**src/rtl/seq_loader.sv**
```systemverilog
// UART byte stream to 3-bit nucleotide codes for sequence memories A and B.
// Optional feature macro: LOWERCASE_EN (accept g/c/a/t as well as G/C/A/T).
module seq_loader #(
    parameter int N       = 8,
    parameter int MAX_LEN = 16,
    parameter int AW      = $clog2(MAX_LEN),
    parameter int LW      = $clog2(MAX_LEN + 1)
) (
    input  logic          clk,
    input  logic          rst,
    input  logic [N-1:0]  Rxdata_out,
    input  logic          rx_valid,
    input  logic          start,
    output logic          wr_en,
    output logic          wr_sel,
    output logic [AW-1:0] wr_addr,
    output logic [2:0]    char,
    output logic [LW-1:0] len_a,
    output logic [LW-1:0] len_b,
    output logic          busy,
    output logic          done,
    output logic          err_invalid,
    output logic          err_overflow
);

    typedef enum logic [1:0] {IDLE, LOAD_A, LOAD_B, DONE} state_t;

    state_t        state;
    logic [7:0]    lo;
    logic          hi_zero;
    logic [2:0]    code;
    logic          is_term;
    logic [LW-1:0] cur_len;
    logic          loading;

    assign lo      = Rxdata_out[7:0];
    assign hi_zero = ((Rxdata_out >> 8) == '0);
    assign loading = (state == LOAD_A) || (state == LOAD_B);
    assign cur_len = (state == LOAD_B) ? len_b : len_a;

    always_comb begin
        code    = '0;
        is_term = 1'b0;
        if (hi_zero) begin
            case (lo)
                8'h47: code = 3'b001;
                8'h43: code = 3'b110;
                8'h41: code = 3'b100;
                8'h54: code = 3'b011;
`ifdef LOWERCASE_EN
                8'h67: code = 3'b001;
                8'h63: code = 3'b110;
                8'h61: code = 3'b100;
                8'h74: code = 3'b011;
`endif
                8'h0A, 8'h0D: is_term = 1'b1;
                default: ;
            endcase
        end
    end

    always_ff @(posedge clk) begin
        if (rst) begin
            state        <= IDLE;
            wr_en        <= 1'b0;
            wr_sel       <= 1'b0;
            wr_addr      <= '0;
            char         <= '0;
            len_a        <= '0;
            len_b        <= '0;
            busy         <= 1'b0;
            done         <= 1'b0;
            err_invalid  <= 1'b0;
            err_overflow <= 1'b0;
        end else begin
            wr_en <= 1'b0;
            char  <= '0;
            if (start) begin
                // start wins over a coincident byte, which is dropped
                state        <= LOAD_A;
                busy         <= 1'b1;
                done         <= 1'b0;
                len_a        <= '0;
                len_b        <= '0;
                err_invalid  <= 1'b0;
                err_overflow <= 1'b0;
            end else if (rx_valid && loading) begin
                if (code != 3'b000) begin
                    if (cur_len < LW'(MAX_LEN)) begin
                        wr_en   <= 1'b1;
                        wr_sel  <= (state == LOAD_B);
                        wr_addr <= cur_len[AW-1:0];
                        char    <= code;
                        if (state == LOAD_B) len_b <= len_b + LW'(1);
                        else                 len_a <= len_a + LW'(1);
                    end else begin
                        err_overflow <= 1'b1;
                    end
                end else if (is_term) begin
                    // empty-line terminators (e.g. LF of CRLF) are ignored
                    if (cur_len != '0) begin
                        if (state == LOAD_A) begin
                            state <= LOAD_B;
                        end else begin
                            state <= DONE;
                            busy  <= 1'b0;
                            done  <= 1'b1;
                        end
                    end
                end else begin
                    err_invalid <= 1'b1;
                end
            end
        end
    end

endmodule

```
**config.mk**
```make
export PLATFORM = ihp-sg13g2
export DESIGN_NAME = seq_loader
export DESIGN_NICKNAME = d
export VERILOG_FILES = /design/src/rtl/seq_loader.sv
export SDC_FILE = /design/constraint.sdc
export NUM_CORES = 1
export LEC_CHECK = 0
export BUFFER_PORTS_ARGS = -buffer_cell sg13g2_buf_1
export CORE_MARGIN = 24
export CORE_UTILIZATION = 59
export DETAILED_ROUTE_END_ITERATION = 6
export PLACE_DENSITY = 0.9
export SYNTH_ARGS = -nofsm -noshare
export SYNTH_HDL_FRONTEND = slang
export SYNTH_SLANG_ARGS = --single-unit
```
**constraint.sdc**
```tcl
create_clock -name clk -period 3.2 [get_ports clk]
set_input_delay 0.64 -clock clk [delete_from_list [all_inputs] [get_ports clk]]
set_output_delay 0.64 -clock clk [all_outputs]
set_load 0.05 [all_outputs]
```
==> metrics.txt, run 1 <==
Worst Setup End Kind flip-flop; Vias approximately 1300; CP max-delay cell o21ai_1; syn avg cell area between 15 and 20 um^2; clock tree sinks 25; Final Max Tran Viols 0; critical path buffer and inverter count 2; Post-CTS Resized 0; TAP cells 0; FF-to-FF End wr_addr[2]$_SDFFE_PP0P_; most frequent CP cell buf_1; Critical R2R Launch state[0]$_SDFFE_PP0P_; Fin. Hold Viols 0; H-tree levels 2; Peak VDD IR between 3 and 4 mV; DIE AREA around 13000 um^2; worst setup margin 1480 ps; Gate Count Post-Synth between 150 and 200; drt first pass iters 4; Final Power 554 uW; DRT Wirelength 5310 um; vias in the first global route roughly 1300; Critical Path RT about 3300 ps; CP Launch Type input port; worst setup path class input port to flip-flop; FMAX a little under 0.6 GHz; Rel. slew slack 86.5%; gr ovfl total 0; cell area after synthesis about 2600 um^2; commonest non-fill, non-tap cells in the layout buf_1 (40), dfrbpq_1 (25), tiehi (25), nor2_1 (13), nand2_1 (13); Placeable Area around 4000 um^2; dpl cell area approximately 3000 um^2; share of cells above drive strength 1 3.91%; port bufs 34; Detailed Place HPWL around 4300 um; Place WS between 1000 and 1500 ps; Antenna Violating Nets Remaining 0; max_cap viols 0; Worst Hold Launch err_overflow$_SDFFE_PP0P_; worst skew pair latency around 210 ps; fin crit period approximately 1700 ps; Starting Density between 60% and 70%; crit path DAT around 1800 ps; Root Driver buf_2; Top FF cell, synth dfrbpq_1; Clock Skew ~5.2 ps; via-per-instance ratio about 5.8; commonest non-fill, non-tap cell in the layout buf_1; register area share after synthesis 46.9%; P&R area growth vs syn 17.9%; Clock transition at path regs approximately 80 ps; max-fanout violation count 0; CTS Buf Count 5; worst reg2reg setup slack between 1500 and 2000 ps; drc violations 0; fin area 3080 um^2; Min-Delay Endpoint err_overflow$_SDFFE_PP0P_; Rows 16; Worst-Margin Slew about 340 ps; cts hold-fix bufs 0; GRT Util Overall under 10%; Final #Nets 241; Reg2Reg Depth 6; IO Pins 35; CTS tree done; crit path max fanout 8; Crit path largest cell delay approximately 330 ps; Post-Layout Cell Count 230; Fillers roughly 180; # diodes 0; die width about 110 um; setup_tns 0 ps; Distinct cells, synth 28; Lkg Pwr between 70 and 80 nW; first-pass GRT wire length around 8500 um; Top delay family on crit path simple AND/OR/NAND/NOR gates; outcome finished clean; Hold Path Depth 2; final setup fails 0; HP Class flip-flop to flip-flop; FF+latch count, synth 25; Inst Count DP between 200 and 250; Wirelength per Cell approximately 23 um; Setup Fix Bufs, Post-CTS 0; routability congestion estimate roughly 0.54; largest net degree at the start of global routing 9; Period Utilization, post-route between 50% and 60%; RSZ-0062 raised after global routing false; Die Y-Extent 115 um; DRT iter0 DRCs between 100 and 150; CP cell instances buf_1 > nor2b_2 > nand3_1 > o21ai_1 > nand2b_2 > buf_1 > mux2_1; CTS Buffer Depth 2; Yosys Warn Count 1; initial antenna violation count 0; PwrDens about 180 nW/um^2
## per-stage QoR
step	util, %	hold slack (ps)
global route	76.9	345
floorplan	-	323
global placement	75.3	277
detailed placement	75.3	278
finish	76.9	297
CTS	76.9	299
## state kept, by name, summed over array words and instances (netlist names)
signal        count
err_overflow      1
len_a             5
state             2
len_b             5
wr_sel            1
err_invalid       1
wr_en             1
wr_addr           4
char              3
busy              1
done              1
## how the worst max path moves through the flow
stage | end | slack, ps | from | cells after the start
after floorplan | len_b[1]$_SDFFE_PP0P_ | 1670 | Rxdata_out[0] | 6
after global placement | wr_addr[2]$_SDFFE_PP0P_ | 1440 | Rxdata_out[6] | 7
after detailed placement | wr_addr[2]$_SDFFE_PP0P_ | 1290 | Rxdata_out[6] | 7
after CTS | wr_addr[2]$_SDFFE_PP0P_ | 1510 | Rxdata_out[6] | 7
after global routing | wr_addr[3]$_SDFFE_PP0P_ | 1380 | Rxdata_out[6] | 7
final | wr_addr[2]$_SDFFE_PP0P_ | 1480 | Rxdata_out[6] | 7
## cell families (layout without fill, tap and decap cells)
group                     after synthesis  after routing  synth area share, %
and+or+nand+nor                        87             87                 31.6
xor gates and xnor gates                1              1                0.556
other                                   1             25                0.278
buffers and inverters                  14             56                 3.89
AOI/OAI and AO/OA                      25             25                 9.17
DFF                                    25             25                 46.9
muxes                                  11             11                 7.64
## cells in the mapped netlist, types with 2 or more instances
library cell	number	area (um^2)
dfrbpq_1	25	1220
nand2_1	13	94.3
nor2_1	13	94.3
a21oi_1	11	99.8
mux2_1	11	200
nor2b_1	10	90.7
nand3_1	9	81.6
o21ai_1	9	81.6
inv_1	8	43.5
and2_1	7	63.5
nor3_1	7	63.5
nor4_1	6	65.3
or3_1	5	63.5
buf_1	4	29.0
a22oi_1	3	32.5
nand4_1	3	32.7
or4_1	3	43.5
a21o_1	2	25.4
and3_1	2	25.4
buf_4	2	29.0
nand2b_1	2	18.1
nand2b_2	2	29.0
nand3b_1	2	25.4
## worst register-to-register path, stage delays in order, from the launching register on
cell	delay [ps]
dfrbpq_1	240
nand2b_2	160
mux2_1	190
nand3b_1	100
nand2b_2	110
buf_1	180
mux2_1	180
## metal layers
metal   global-route usage, %  vias to the layer above  routed length (um)
Metal1                      -                      702                   -
Metal2                   15.4                      588                2720
Metal3                   8.59                       52                2340
Metal4                  0.369                        0                 249
Metal5                      0                        -                   0
## power by group
group | total [mW] | switching, mW | internal [mW]
sequential | 0.421 | 0.000990 | 0.420
clock | 0.102 | 0.0674 | 0.0343
combinational | 0.0317 | 0.0221 | 0.00963
total | 0.554 | 0.0904 | 0.463
## area by class of cell
cell class | count | area (um^2) | area share, %
clock buffers | 5 | 45.4 | 1.47
clock inverters | 3 | 16.3 | 0.530
inverters | 8 | 43.5 | 1.41
multi-input cells | 124 | 1280 | 41.5
flip-flops and latches | 25 | 1220 | 39.8
tie cells | 25 | 181 | 5.89
repair buffers | 40 | 290 | 9.43
(Power assumes the default switching activity.)
==> run 2, diff against run 1 <==
--- a/config.mk
+++ b/config.mk
@@ -7,9 +7,9 @@
 export LEC_CHECK = 0
 export BUFFER_PORTS_ARGS = -buffer_cell sg13g2_buf_1
 export CORE_MARGIN = 24
-export CORE_UTILIZATION = 59
+export CORE_UTILIZATION = 49
 export DETAILED_ROUTE_END_ITERATION = 6
-export PLACE_DENSITY = 0.9
+export PLACE_DENSITY = 0.8
 export SYNTH_ARGS = -nofsm -noshare
 export SYNTH_HDL_FRONTEND = slang
 export SYNTH_SLANG_ARGS = --single-unit
==> constraint.sdc (replaced) <==
create_clock -name clk -period 1.5 [get_ports clk]
set_input_delay 0.3 -clock clk [delete_from_list [all_inputs] [get_ports clk]]
set_output_delay 0.3 -clock clk [all_outputs]
set_load 0.05 [all_outputs]
==> metrics.txt, run 2 (synthesized netlist as in run 1, its figures left out) <==
Rows 18; vias in the first global route 1388; CTS Buf Count 5; Metal2 usage 13.8%; FMAX ~0.78 GHz; Psw 196 uW; sequential power share between 70 and 80%; Critical Path RT 1540 ps; worst setup margin 216 ps; DIE AREA roughly 15000 um^2; Detailed Place HPWL approximately 4300 um; max-fanout violation count 0; drt first pass iters 4; Starting Density between 50% and 60%; Fin. Hold Viols 0; Wirelength per Cell 22.0 um; Rel. slew slack between 90% and 100%; commonest non-fill, non-tap cell in the layout buf_1; crit path max fanout 8; IO Pins 35; worst setup path class flip-flop to flip-flop; crit path DAT between 1000 and 1500 ps; CP cell instances nand2b_2 > mux2_1 > nand3b_1 > nand2b_2 > buf_1 > nor4_1; via-per-instance ratio around 5.7; Vias around 1300; routability congestion estimate 0.498; Int Pwr ~1.1 mW; final setup fails 0; cts hold-fix bufs 0; Metal4 global-route usage 0%; port bufs 34; first-pass GRT wire length around 8500 um; Clk pwr share between 20% and 30%; Place WS 98.6 ps; share of cells above drive strength 1 about 3.8%; P&R area growth vs syn 21.2%; DRT iter0 DRCs 93; Die Y-Extent ~120 um; Worst-Margin Slew about 230 ps; Top Registers len_a: 5 flops, len_b: 5 flops, wr_addr: 4 flops; commonest non-fill, non-tap cells in the layout buf_1 (48), dfrbpq_1 (25), tiehi (25), nor2_1 (13), nand2_1 (13); Worst Setup End Kind flip-flop; drc violations 0; Antenna Violating Nets Remaining 0; gr ovfl total 0; Period Utilization, post-route between 80% and 90%; Global Route Metal3 Usage around 7.8%; DRT Wirelength 5240 um; Setup Fix Bufs, Post-CTS 0; Placeable Area roughly 5000 um^2; most frequent CP cell nand2b_2; clock tree sinks 25; HP Class flip-flop to flip-flop; Root Driver buf_4; fin util a little under two thirds; CTS tree done; dpl cell area ~3100 um^2; Post-CTS Resized 0; GRT Util Overall under 10%; fin crit period between 1000 and 1500 ps; layer with the highest usage Metal2; CP max-delay cell dfrbpq_1; Peak VDD IR 2.41 mV; RSZ-0062 raised after global routing false; Crit path largest cell delay around 240 ps; max_cap viols 0; CTS Buffer Depth 2; Final Max Tran Viols 0; fin area 3160 um^2; die width around 120 um; H-tree levels 2; CP Launch Type flip-flop; initial antenna violation count 0; # diodes 0; WHS roughly 290 ps; PwrDens between 300 and 400 nW/um^2; Lkg Pwr between 100 and 150 nW; Clock transition at path regs ~50 ps; Comb power frac 5.5%; Net Sw Frac 15.7%; worst skew pair latency roughly 190 ps; TAP cells 0; setup_tns 0 ps; largest net degree at the start of global routing 9; Clock Skew 5.96 ps; Final #Nets ~250; outcome finished clean
==> run 2: routing by layer <==
metal / wire, um / share of wire [%]
Metal2: 2930 / 56
Metal3: 2170 / 41
Metal4: 143 / 2.7
Metal5: 0 / 0
==> run 2: power groups by stage <==
stage	registers [mW]	logic (mW)	clock network, mW
floorplan	0.921	0.0388	0
global placement	0.917	0.0664	0
detailed placement	0.917	0.0671	0
CTS	0.904	0.0677	0.287
global route	0.903	0.0782	0.308
finish	0.904	0.0690	0.277
==> run 2: worst max-delay path, delay by kind of cell, from the launching register on <==
| family | cells | cell delay [ps] |
|---|---|---|
| buf+inv | 1 | 170 |
| flops | 1 | 240 |
| mux | 1 | 190 |
| simple gates | 4 | 540 |
==> run 2: layout make-up <==
cell class / instances / area [um^2]
Clock inverter: 3 / 16.3
Inverter: 8 / 43.5
Clock buffer: 5 / 72.6
Fill cell: 282 / 1800
Tie cell: 25 / 181
Multi-Input combinational cell: 124 / 1280
Timing Repair Buffer: 48 / 348
Sequential cell: 25 / 1220
==> run 2: path summary, 6_finish.rpt <==
path                                                 from                         to  slack, ps  cells after the start
worst min register to register  err_overflow$_SDFFE_PP0P_  err_overflow$_SDFFE_PP0P_        290                      2
worst max register to register      state[0]$_SDFFE_PP0P_         char[2]$_SDFF_PP0_        220                      6
worst min-delay path            err_overflow$_SDFFE_PP0P_  err_overflow$_SDFFE_PP0P_        290                      2
worst max-delay path                state[0]$_SDFFE_PP0P_         char[2]$_SDFF_PP0_        220                      6
==> run 2: per-stage QoR <==
step | cells | power [mW]
floorplan | 188 | 0.960
global placement | 230 | 0.984
detailed placement | 230 | 0.984
CTS | 238 | 1.26
global route | 238 | 1.29
finish | 238 | 1.25
==> run 3, diff against run 2 <==
--- a/config.mk
+++ b/config.mk
@@ -5,7 +5,7 @@
 export SDC_FILE = /design/constraint.sdc
 export NUM_CORES = 1
 export LEC_CHECK = 0
-export BUFFER_PORTS_ARGS = -buffer_cell sg13g2_buf_1
+export BUFFER_PORTS_ARGS = -buffer_cell sg13g2_buf_2
 export CORE_MARGIN = 24
 export CORE_UTILIZATION = 49
 export DETAILED_ROUTE_END_ITERATION = 6
==> metrics.txt, run 3 (synthesized netlist as in run 1, its figures left out) <==
outcome finished clean; share of cells above drive strength 1 approximately 18%; # diodes 0; DRT Wirelength 5350 um; crit path DAT ~1400 ps; Metal3 WL about 2100 um; Period Utilization, post-route 86.3%; Rows 18; CP Launch Type flip-flop; Wirelength per Cell 22.9 um; fin crit period 1290 ps; CTS Buf Count 5; Die Y-Extent 121 um; final setup fails 0; Final #Nets approximately 250; Worst Setup End Kind flip-flop; worst reg2reg setup slack 210 ps; Antenna Violating Nets Remaining 0; CTS tree done; worst setup path class flip-flop to flip-flop; DRT iter0 DRCs just under 90; Inst Count DP roughly 230; Top Registers len_a: 5 flops, len_b: 5 flops, wr_addr: 4 flops; routability congestion estimate 0.494; max-fanout violation count 0; Fillers approximately 280; Critical Path RT 1580 ps; IO Pins 35; gr ovfl total 0; Vias ~1400; multi-input logic area 1280 um^2; max_cap viols 0; largest net degree at the start of global routing 9; commonest non-fill, non-tap cell in the layout buf_2; worst setup margin between 200 and 250 ps; Setup Fix Bufs, Post-CTS 0; Clock Skew about 9.4 ps; Lkg Pwr 121 nW; Post-CTS Resized 0; crit path max fanout 8; port bufs 34; clock tree sinks 25; Worst-Margin Slew ~320 ps; Placeable Area between 4000 and 5000 um^2; die width about 120 um; P&R area growth vs syn 22.4%; Starting Density roughly 53%; cts hold-fix bufs 0; initial antenna violation count 0; Fin. Hold Viols 0; RSZ-0062 raised after global routing false; vias in the first global route about 1400; Clock transition at path regs about 50 ps; commonest non-fill, non-tap cells in the layout buf_2 (34), dfrbpq_1 (25), tiehi (25), nor2_1 (13), nand2_1 (13); Rel. slew slack 87.3%; drc violations 0; DIE AREA approximately 15000 um^2; via-per-instance ratio slightly below 6; Root Driver buf_4; Place WS around 97 ps; drt first pass iters 4; GRT Util Overall 5.23%; Post-Layout Cell Count 234; worst skew pair latency approximately 200 ps; CTS Buffer Depth 2; TAP cells 0; Peak VDD IR between 3 and 4 mV; Metal4 wire len 118 um; first-pass GRT wire length around 8500 um; Final Max Tran Viols 0; H-tree levels 2; Metal2 WL roughly 3100 um; setup_tns 0 ps; FMAX a little under 0.8 GHz; register area between 1000 and 1500 um^2; Detailed Place HPWL between 4000 and 5000 um; PwrDens 392 nW/um^2; HP Class input port to flip-flop
run 3: cell count changes in the layout (fill, tap and decap cells not counted):
cell / previous run / this run
buf_1: 48 / 10
buf_2: 0 / 34
run 3: cell type report:
type | instances | area share [%]
multi-input cells | 124 | 40.0
flip-flops and latches | 25 | 38.3
repair buffers | 44 | 11.9
tie cells | 25 | 5.68
clock buffers | 5 | 2.27
inverters | 8 | 1.36
clock inverters | 3 | 0.511
run 3: per-stage QoR:
step | total power, mW | util (%) | cell area [um^2] | hold slack (ps)
detailed placement | 0.986 | 62.6 | 3110 | 282
floorplan | 0.960 | - | 2790 | 323
CTS | 1.26 | 64.4 | 3200 | 276
global placement | 0.984 | 62.6 | 3110 | 279
finish | 1.25 | 64.4 | 3200 | 286
global route | 1.29 | 64.4 | 3200 | 284
run 3: final timing paths:
kind / start / endpoint / cells past startpoint
setup / recovery: state[0]$_SDFFE_PP0P_ / wr_addr[0]$_SDFFE_PP0P_ / 6
hold / removal: Rxdata_out[2] / char[2]$_SDFF_PP0_ / 2
setup reg to reg: state[0]$_SDFFE_PP0P_ / wr_addr[0]$_SDFFE_PP0P_ / 6
hold reg to reg: err_overflow$_SDFFE_PP0P_ / err_overflow$_SDFFE_PP0P_ / 2
run 3: critical path, cell delays in order (launching register included):
cell	delay, ps
dfrbpq_1	240
nand2b_2	170
mux2_1	190
nand3b_1	100
nand2b_2	140
buf_1	160
mux2_1	170
run 3: layer usage:
layer / up-vias / global-route usage, % / part of all wire [%]
Metal1: 707 / - / -
Metal2: 628 / 14.5 / 58
Metal3: 32 / 7.27 / 40
Metal4: 0 / 0 / 2.2
Metal5: - / 0 / 0
run 3: where the power goes:
group	internal, mW	switching [mW]	total (mW)
sequential	0.902	0.00254	0.905
combinational	0.0250	0.0472	0.0723
clock	0.129	0.148	0.278
